File: config.mk
export PLATFORM = asap7
export DESIGN_NAME = trace_readout
export DESIGN_NICKNAME = d
export VERILOG_FILES = /design/src/rtl/trace_readout_pkg.sv /design/src/rtl/trace_readout_byte_serializer.sv /design/src/rtl/trace_readout.sv
export SDC_FILE = /design/constraint.sdc
export NUM_CORES = 1
export LEC_CHECK = 0
export CAP_MARGIN = 0
export CORE_MARGIN = 1.5
export CORE_UTILIZATION = 45
export CORNER = WC
export DETAILED_ROUTE_END_ITERATION = 6
export DONT_BUFFER_PORTS = 1
export SYNTH_ARGS = -nofsm -noshare
export SYNTH_HDL_FRONTEND = slang
export SYNTH_SLANG_ARGS = --single-unit
File: constraint.sdc
# times in ps, capacitances in fF
create_clock -name clk -period 921 [get_ports clk]
set_input_delay 46.05 -clock clk [delete_from_list [all_inputs] [get_ports clk]]
set_output_delay 46.05 -clock clk [all_outputs]
set_load 0.5 [all_outputs]
File: src/rtl/trace_readout_pkg.sv
// Shared types and constants for the trace readout path: FSM states, header bytes
// and the packet-to-byte sizing helper.
package trace_readout_pkg;

  typedef enum logic [2:0] {
    ST_IDLE,
    ST_HEADER,
    ST_FETCH,
    ST_WAIT,
    ST_SEND
  } state_e;

  localparam logic [7:0] HDR_SOF   = 8'hA5;
  localparam logic [7:0] HDR_EOF   = 8'h5A;
  localparam int         HDR_BYTES = 4;

  function automatic int bytes_per_packet(input int packet_width);
    return packet_width / 8;
  endfunction

endpackage

File: src/rtl/trace_readout_byte_serializer.sv
// trace_byte_serializer: holds one packet and presents it LSB-first as bytes under
// valid/ready, flagging the cycle in which the final byte is accepted.
module trace_byte_serializer
  import trace_readout_pkg::*;
#(
  parameter int WIDTH = 16
) (
  input  logic             clk,
  input  logic             reset,
  input  logic             flush,
  input  logic             load,
  input  logic [WIDTH-1:0] load_data,
  input  logic             tx_ready,
  output logic [7:0]       tx_data,
  output logic             tx_valid,
  output logic             last_accept
);

  localparam int NUM_BYTES = bytes_per_packet(WIDTH);
  localparam int IDX_W     = (NUM_BYTES > 1) ? $clog2(NUM_BYTES) : 1;

  logic [WIDTH-1:0] shift_q, shift_d;
  logic             valid_q, valid_d;
  logic [IDX_W-1:0] idx_q, idx_d;

  // Flush beats load beats advance, so an abort never counts a final byte.
  always_comb begin
    shift_d     = shift_q;
    valid_d     = valid_q;
    idx_d       = idx_q;
    last_accept = 1'b0;
    if (flush) begin
      valid_d = 1'b0;
    end else if (load) begin
      shift_d = load_data;
      valid_d = 1'b1;
      idx_d   = '0;
    end else if (valid_q && tx_ready) begin
      if (idx_q == IDX_W'(NUM_BYTES - 1)) begin
        valid_d     = 1'b0;
        last_accept = 1'b1;
      end else begin
        shift_d = shift_q >> 8;
        idx_d   = idx_q + 1'b1;
      end
    end
  end

  always_ff @(posedge clk) begin
    if (reset) begin
      shift_q <= '0;
      valid_q <= 1'b0;
      idx_q   <= '0;
    end else begin
      shift_q <= shift_d;
      valid_q <= valid_d;
      idx_q   <= idx_d;
    end
  end

  assign tx_data  = shift_q[7:0];
  assign tx_valid = valid_q;

endmodule

File: src/rtl/trace_readout.sv
// trace_readout: walks the capture memory oldest-to-newest and streams each packet as bytes.
// Define TRACE_READOUT_HEADER_EN to prepend a header: SOF, count[15:8], count[7:0], EOF.
module trace_readout
  import trace_readout_pkg::*;
#(
  parameter int SAMPLE_PACKET_WIDTH = 16,
  parameter int ADDR_WIDTH          = 10
) (
  input  logic                           clk,
  input  logic                           reset,
  input  logic                           start,
  input  logic                           abort,
  input  logic [ADDR_WIDTH-1:0]          wrPtr,
  input  logic                           wrapped,
  output logic                           memRdEn,
  output logic [ADDR_WIDTH-1:0]          memAddr,
  input  logic [SAMPLE_PACKET_WIDTH-1:0] memRdData,
  output logic [7:0]                     txData,
  output logic                           txValid,
  input  logic                           txReady,
  output logic                           busy,
  output logic                           done
);

  state_e                state_q, state_d;
  logic [ADDR_WIDTH-1:0] rd_ptr_q, rd_ptr_d;
  logic [ADDR_WIDTH:0]   count_q, count_d;
  logic                  done_q, done_d;
  logic                  ser_load, ser_flush, ser_last, ser_valid;
  logic [7:0]            ser_data;
`ifdef TRACE_READOUT_HEADER_EN
  logic [1:0]            hdr_idx_q, hdr_idx_d;
  logic [15:0]           count16;
  logic [7:0]            hdr_byte;

  always_comb begin
    count16                = '0;
    count16[ADDR_WIDTH:0]  = count_q;
    case (hdr_idx_q)
      2'd0:    hdr_byte = HDR_SOF;
      2'd1:    hdr_byte = count16[15:8];
      2'd2:    hdr_byte = count16[7:0];
      default: hdr_byte = HDR_EOF;
    endcase
  end
`endif

  // A wrapped buffer holds a full memory of packets, oldest at the write pointer.
  always_comb begin
    state_d   = state_q;
    rd_ptr_d  = rd_ptr_q;
    count_d   = count_q;
    done_d    = 1'b0;
    ser_load  = 1'b0;
    ser_flush = 1'b0;
`ifdef TRACE_READOUT_HEADER_EN
    hdr_idx_d = hdr_idx_q;
`endif
    case (state_q)
      ST_IDLE: begin
        if (start) begin
          rd_ptr_d = wrapped ? wrPtr : '0;
          count_d  = wrapped ? {1'b1, {ADDR_WIDTH{1'b0}}} : {1'b0, wrPtr};
`ifdef TRACE_READOUT_HEADER_EN
          hdr_idx_d = '0;
          state_d   = ST_HEADER;
`else
          state_d   = ST_FETCH;
`endif
        end
      end
`ifdef TRACE_READOUT_HEADER_EN
      ST_HEADER: begin
        if (txReady) begin
          if (hdr_idx_q == 2'(HDR_BYTES - 1)) begin
            if (count_q == '0) begin
              done_d  = 1'b1;
              state_d = ST_IDLE;
            end else begin
              state_d = ST_FETCH;
            end
          end else begin
            hdr_idx_d = hdr_idx_q + 1'b1;
          end
        end
      end
`endif
      ST_FETCH: begin
        if (count_q == '0) begin
          done_d  = 1'b1;
          state_d = ST_IDLE;
        end else begin
          state_d = ST_WAIT;
        end
      end
      ST_WAIT: begin
        ser_load = 1'b1;
        state_d  = ST_SEND;
      end
      ST_SEND: begin
        if (ser_last) begin
          rd_ptr_d = rd_ptr_q + 1'b1;
          count_d  = count_q - 1'b1;
          if (count_q == {{ADDR_WIDTH{1'b0}}, 1'b1}) begin
            done_d  = 1'b1;
            state_d = ST_IDLE;
          end else begin
            state_d = ST_FETCH;
          end
        end
      end
      default: state_d = ST_IDLE;
    endcase
    if (abort) begin
      state_d   = ST_IDLE;
      ser_flush = 1'b1;
      done_d    = 1'b0;
    end
  end

  always_ff @(posedge clk) begin
    if (reset) begin
      state_q   <= ST_IDLE;
      rd_ptr_q  <= '0;
      count_q   <= '0;
      done_q    <= 1'b0;
`ifdef TRACE_READOUT_HEADER_EN
      hdr_idx_q <= '0;
`endif
    end else begin
      state_q   <= state_d;
      rd_ptr_q  <= rd_ptr_d;
      count_q   <= count_d;
      done_q    <= done_d;
`ifdef TRACE_READOUT_HEADER_EN
      hdr_idx_q <= hdr_idx_d;
`endif
    end
  end

  trace_byte_serializer #(
    .WIDTH(SAMPLE_PACKET_WIDTH)
  ) u_serializer (
    .clk         (clk),
    .reset       (reset),
    .flush       (ser_flush),
    .load        (ser_load),
    .load_data   (memRdData),
    .tx_ready    (txReady),
    .tx_data     (ser_data),
    .tx_valid    (ser_valid),
    .last_accept (ser_last)
  );

`ifdef TRACE_READOUT_HEADER_EN
  assign txValid = (state_q == ST_HEADER) || ser_valid;
  assign txData  = (state_q == ST_HEADER) ? hdr_byte : ser_data;
`else
  assign txValid = ser_valid;
  assign txData  = ser_data;
`endif
  assign memRdEn = (state_q == ST_FETCH) && (count_q != '0);
  assign memAddr = rd_ptr_q;
  assign busy    = (state_q != ST_IDLE);
  assign done    = done_q;

endmodule

==> run_results.csv, run 1 <==
group,metric,value,unit
run_status,outcome,"finished, final reports clean",
synth,syn_nets,359,
timing,slew_viol_final,0,
flow_run,max-cap-violations,0,
floorplanning,die_h,12.2,um
pwr,p_per_area,2010,nW/um2
grt,grt_pass1_vias,2538,
drt,postRouteAntennaNets,0,
placement,io_buffers,0,
synth,synthCells,327,
clocking,clock_sinks,43,
synth,synth_common_cells,"INVx1, DFFHQNx1, BUFx2",
setup_path,cp-endpoint,"u_serializer.shift_q[12]$_SDFFE_PP0P_",
drt,drc_errors,0,
timing,setup_ws,287,ps
clocking,h-tree-depth,2,
pwr,ir_worst_vdd,692,uV
setup_path,critPathArrivalTime,696,ps
setup_path,critPathLaunchType,"flip-flop",
clocking,cts_tree,"built",
clocking,cts_buffers,5,
placement,place_ws,301,ps
grt,grt_overflow_total,0,
synth,synth-seq-cells,43,
setup_path,startpoint,"state_q[2]$_SDFFE_PP0P_",
drt,vias,2809,
floorplanning,dieWidth,12.2,um
final_layout,finalCoreUtilization,48.4,%
timing,fmax,1.58,GHz
timing,rsz0062_at_grt,"false",
setup_path,crit_fanout,24,
final_layout,n_antenna_cell,0,
synth,yosys_warnings,1,
final_layout,drive_gt1_share,30.1,%
pwr,p_total,79.6,uW
grt,grt_usage,6.63,%
timing,min_period,634,ps
final_layout,syn_to_final_growth,3.51,%
floorplanning,initial_core_util,46.7,%
timing,tns,0,ps
drt,routedWlPerCell,2.12,um
floorplanning,rows,33,
setup_path,timing.critical_path.cells,"INVx2 -> OR3x1 -> AO21x1 -> AO22x1 -> AND2x2",
clocking,root_buffer,"BUFx2",
grt,grt_pass1_wl,1300,um
final_layout,design_area,39.6,um2
pwr,p_leak,473,nW
drt,drtIter0Drc,81,
clocking,postCtsSetupBuffers,0,
timing,slew-limit-headroom,12.0,%
hold_path,hold_path.class,"primary input to flip-flop",
setup_path,reg2reg_slack,287,ps
setup_path,cpPeakStageDelay,174,ps
clocking,clock_path_buffers,2,
floorplanning,core_area,81.8,um2
setup_path,crit_type,"flip-flop to flip-flop",
clocking,clkTransAtPathRegs,63,ps
drt,routed_via_density,7.24,
setup_path,end_kind,"flip-flop",
final_layout,fillers,447,
synth,syn-mean-instance-area,0.117,um2
setup_path,crit_path_top_delay_cell,"DFFHQNx1",
drt,routed_wl,823,um
synth,yosys.area.top_type_share,32.8,%
final_layout,fin_cells,388,
timing,setup_violations,0,
placement,dp_hpwl,584,um
floorplanning,ioPinCount,54,
drt,first_pass_iters,4,
synth,yosysSeqAreaShare,32.8,%
synth,ys_types,34,
synth,yosys.area.top_type,"DFFHQNx1",
timing,tightest_slew,282,ps
grt,grt_max_degree,29,
timing,hold_ws,4.03,ps
synth,synth_ff_type,"DFFHQNx1",
floorplanning,die-area,149,um2
timing,fin_crit_sh,68.8,%
timing,fin_skew,9.18,ps
synth,yosysMostFrequentCell,"INVx1",
timing,hold_violations,0,
setup_path,reg2reg_from,"state_q[2]$_SDFFE_PP0P_",
setup_path,rr_worst_depth,5,
synth,synthArstFlopShare,0,%
setup_path,rr_endpoint,"u_serializer.shift_q[12]$_SDFFE_PP0P_",
placement,dpl_cell_area,36.9,um2
clocking,clk_latency,83,ps
placement,dp.cells,351,
final_layout,nets,353,
setup_path,required,983,ps
synth,synthesis.area,38.2,um2
clocking,cts_resized,0,
placement,gp_congestion,0.531,
synth,synthTopCellsByArea,"DFFHQNx1, BUFx2, AO21x1",
clocking,ctsHoldBuffers,21,
[where the power goes]
group	switching, mW	internal (mW)	total, mW	leakage [nW]
Clock	0.0143	0.00597	0.0203	7.78
Sequential	0.00127	0.0448	0.0462	111
Combinational	0.00682	0.00598	0.0131	353
Total	0.0224	0.0568	0.0796	473
[metal layers]
layer	GRT usage [%]	wire length, um	vias up
M1	-	-	1102
M7	0	0	-
M2	15.7	334	1484
M3	11.6	350	175
M4	2.21	75	48
M5	3.01	63	0
M6	0	0	0
[cell families after synthesis]
group	Yosys count	share of synthesized area (%)
AOI/OAI and AO/OA	92	26.9
DFF	43	32.8
buffers and inverters	89	14.0
and+or+nand+nor	100	24.9
xor gates and xnor gates	3	1.34
[layout by cell type, fill, tap and decap left out, types with 5 or more instances in the layout]
master / synthesis / routed
NAND2x1: 19 / 19
AO22x1: 9 / 9
DFFHQNx1: 43 / 43
OAI21x1: 5 / 5
AND2x2: 24 / 24
OR3x1: 10 / 10
AO21x1: 29 / 29
OA211x2: 19 / 19
NOR2x1: 7 / 7
AOI21x1: 6 / 6
BUFx2: 37 / 35
INVx1: 45 / 45
AND4x1: 5 / 5
AO32x1: 9 / 9
OR5x1: 5 / 5
OA21x2: 6 / 6
OR4x1: 8 / 8
AND3x1: 11 / 11
[sequential cells by signal, indices dropped and copies added, names as in the netlist]
| name | count |
|---|---|
| u_serializer.tx_valid | 1 |
| memAddr | 10 |
| u_serializer.shift_q | 16 |
| state_q | 3 |
| count_q | 11 |
| u_serializer.idx_q | 1 |
| done | 1 |
[cell type report]
class                           count  area (um2)  share of cell area, %
Inverter                           47        2.08                   5.27
Timing Repair Buffer               29        2.11                   5.34
Multi-Input combinational cell    195        20.3                   51.3
Clock buffer                        6       0.437                   1.11
Clock inverter                      2       0.146                  0.369
Sequential cell                    43        12.5                   31.7
Tap cell                           66        1.92                   4.87
[critical path: cells and delay by family (launching register included)]
kind,cells,cell delay [ps]
AO/OA/AOI/OAI,2,225
flip-flops,1,174
AND/OR/NAND/NOR,2,116
buffers and inverters,1,89
[how the worst min path moves through the flow]
stage | end | cells past startpoint | from
6_report | u_serializer.idx_q$_SDFFE_PP0P_ | 3 | txReady
5_1_grt | u_serializer.shift_q[1]$_SDFFE_PP0P_ | 2 | memRdData[1]
2_1_floorplan | memAddr[6]$_SDFFE_PP0P_ | 3 | wrPtr[6]
4_1_cts | memAddr[6]$_SDFFE_PP0P_ | 4 | wrPtr[6]
3_5_place_dp | count_q[8]$_SDFFE_PP0P_ | 1 | reset
3_3_place_gp | count_q[8]$_SDFFE_PP0P_ | 1 | reset
No activity file was read; power rests on OpenSTA's default activity.
==> run 2, diff against run 1 <==
ABC_AREA = 1   (was default)
clock period = 535 ps   (was 921 ps; I/O delays follow)
==> run_results.csv, run 2 <==
group,metric,value,unit
setup_path,rr_worst_depth,8,
pwr,p_sw_share,29.3,%
final_layout,syn_to_final_growth,14.5,%
synth,synthesis.area,42.4,um2
final_layout,n_antenna_cell,0,
clocking,clk_latency,84,ps
setup_path,crit_type,"flip-flop to flip-flop",
timing,fin_skew,8.53,ps
final_layout,finalCoreUtilization,53.1,%
drt,first_pass_iters,2,
synth,yosys.area.top_type_share,29.6,%
setup_path,end_kind,"flip-flop",
clocking,clock_sinks,43,
final_layout,final_cell_mix,"BUFx2, INVx1, NAND2x1, DFFHQNx1, AOI21x1",
drt,routed_via_density,6.38,
grt,grt_max_degree,22,
clocking,clock_path_buffers,2,
drt,routedWlPerCell,1.83,um
grt,grt_pass1_vias,2897,
synth,synth-seq-cells,43,
final_layout,drive_gt1_share,32.8,%
synth,syn_nets,393,
final_layout,final_common_cell,"BUFx2",
pwr,p_per_area,3600,nW/um2
synth,yosys.area_share.simple,30.1,%
synth,synth_fa_ha_area_share,0,%
timing,slew-limit-headroom,23.1,%
setup_path,required,630,ps
placement,io_buffers,0,
setup_path,crit_fanout,17,
clocking,h-tree-depth,2,
pwr,p_leak,596,nW
timing,setup_violations,0,
final_layout,fillers,526,
floorplanning,initial_core_util,46.4,%
synth,synthTopCellsByArea,"DFFHQNx1, NAND2x1, AOI21x1",
timing,fin_crit_sh,90.9,%
final_layout,top_register,"u_serializer.shift_q",
grt,grt_usage,6.72,%
pwr,clock_power_share,31.7,%
pwr,ir_worst_vdd,1290,uV
synth,synthArstFlopShare,0,%
drt,routed_wl,881,um
timing,rsz0062_at_grt,"false",
pwr,intPower,123,uW
pwr,p_switching,51.2,uW
drt,vias,3074,
floorplanning,ioPinCount,54,
synth,yosys.area.top_type,"DFFHQNx1",
pwr,seqPwrFrac,46.2,%
timing,hold_violations,0,
setup_path,critPathLaunchType,"flip-flop",
synth,synth_common_cells,"INVx1, NAND2x1, DFFHQNx1",
synth,synth_comb_area_leader,"simple AND/OR/NAND/NOR gates",
pwr,p_total,175,uW
timing,tns,0,ps
grt,grt_pass1_wl,1420,um
grt,grt_overflow_total,0,
timing,min_period,486,ps
synth,synth_ff_type,"DFFHQNx1",
floorplanning,dieWidth,12.7,um
clocking,cts_buffers,5,
timing,tightest_slew,246,ps
final_layout,nets,443,
floorplanning,core_area,91.3,um2
synth,yosysSeqAreaShare,29.6,%
floorplanning,rows,35,
placement,gp_congestion,0.537,
synth,syn-mean-instance-area,0.117,um2
drt,drc_errors,0,
flow_run,max-cap-violations,0,
floorplanning,die_h,12.7,um
synth,yosysMostFrequentCell,"INVx1",
synth,ys_types,26,
floorplanning,die-area,161,um2
timing,slew_viol_final,0,
hold_path,min_path_cells,4,
synth,synth_compound_area_share,26.9,%
synth,synthCells,361,
hold_path,hold_path.class,"primary input to flip-flop",
clocking,root_buffer,"BUFx2",
drt,drtIter0Drc,82,
clocking,cts_tree,"built",
placement,dp_hpwl,652,um
drt,postRouteAntennaNets,0,
clocking,clkTransAtPathRegs,67,ps
synth,yosys_warnings,1,
synth,synthXorXnorAreaFrac,3.03,%
timing,fmax,2.06,GHz
clocking,postCtsSetupBuffers,0,
run_status,outcome,"finished, final reports clean",
final_layout,largest_reg_flops,16,
setup_path,critPathArrivalTime,582,ps
pwr,combPwrFrac,22.1,%
[run 2: cell count changes in the layout (fill, tap and decap cells not counted), sizes merged, moves of 13 or more]
cell   before  now
OAI21       5   19
BUF        35   73
OA211      19    2
AOI21       6   29
OA21        6   19
NOR2        7   27
NAND2      19   53
[run 2: kinds of logic after synthesis]
| kind of cell | after synthesis |
|---|---|
| flops | 43 |
| buf+inv | 78 |
| simple gates | 129 |
| compound gates | 103 |
| xor+xnor | 8 |
[run 2: worst paths after layout]
| kind | start | endpoint | slack, ps |
|---|---|---|---|
| worst max-delay path | state_q[2]$_SDFFE_PP0P_ | u_serializer.shift_q[5]$_SDFFE_PP0P_ | 49 |
| worst min-delay path | wrPtr[2] | memAddr[2]$_SDFFE_PP0P_ | 3 |
| worst max register to register | state_q[2]$_SDFFE_PP0P_ | u_serializer.shift_q[5]$_SDFFE_PP0P_ | 49 |
| worst min register to register | count_q[3]$_SDFFE_PP0P_ | count_q[3]$_SDFFE_PP0P_ | 108 |
[run 2: through the flow]
| stage | instance area, um2 | setup slack (ps) | cells | hold slack, ps |
|---|---|---|---|---|
| floorplan | 42.4 | 135 | 361 | 57.1 |
| global placement | 43.3 | 53.2 | 417 | 20.8 |
| detailed placement | 43.3 | 52.0 | 417 | 21.0 |
| CTS | 48.2 | 49.9 | 478 | 0.732 |
| global route | 48.5 | 30.2 | 482 | 1.64 |
| finish | 48.5 | 48.7 | 482 | 2.79 |
[run 2: power groups by stage]
stage	Combinational, mW	Clock, mW	Sequential [mW]
global placement	0.0331	0	0.0839
global route	0.0408	0.0582	0.0810
CTS	0.0383	0.0560	0.0808
floorplan	0.0316	0	0.0835
detailed placement	0.0332	0	0.0839
finish	0.0386	0.0555	0.0807
[run 2: area by class of cell]
class	count	area, um2	share of cell area (%)
Multi-Input combinational cell	240	25.4	52.4
Sequential cell	43	12.5	25.8
Timing Repair Buffer	65	4.88	10.1
Inverter	56	2.52	5.20
Tap cell	70	2.04	4.21
Clock buffer	8	1.08	2.22
[run 2: timing repair]
action	CTS	global route
resized for setup	0	0
hold endpoints to repair	42	4
hold buffers	53	4
[run 2: layer usage]
layer / wire (um) / global-route usage [%]
M2: 362 / 15.7
M3: 403 / 12.4
M4: 72 / 2.33
M5: 43 / 2.37
M6: 0 / 0
M7: 0 / 0
[run 2: critical path, stage by stage, from the launching register on]
cell	delay (ps)
DFFHQNx1	124
NAND3x1	53
BUFx2	64
INVx2	22
NAND2x1	25
AND2x2	69
INVx1	59
OA21x2	49
OA21x2	27
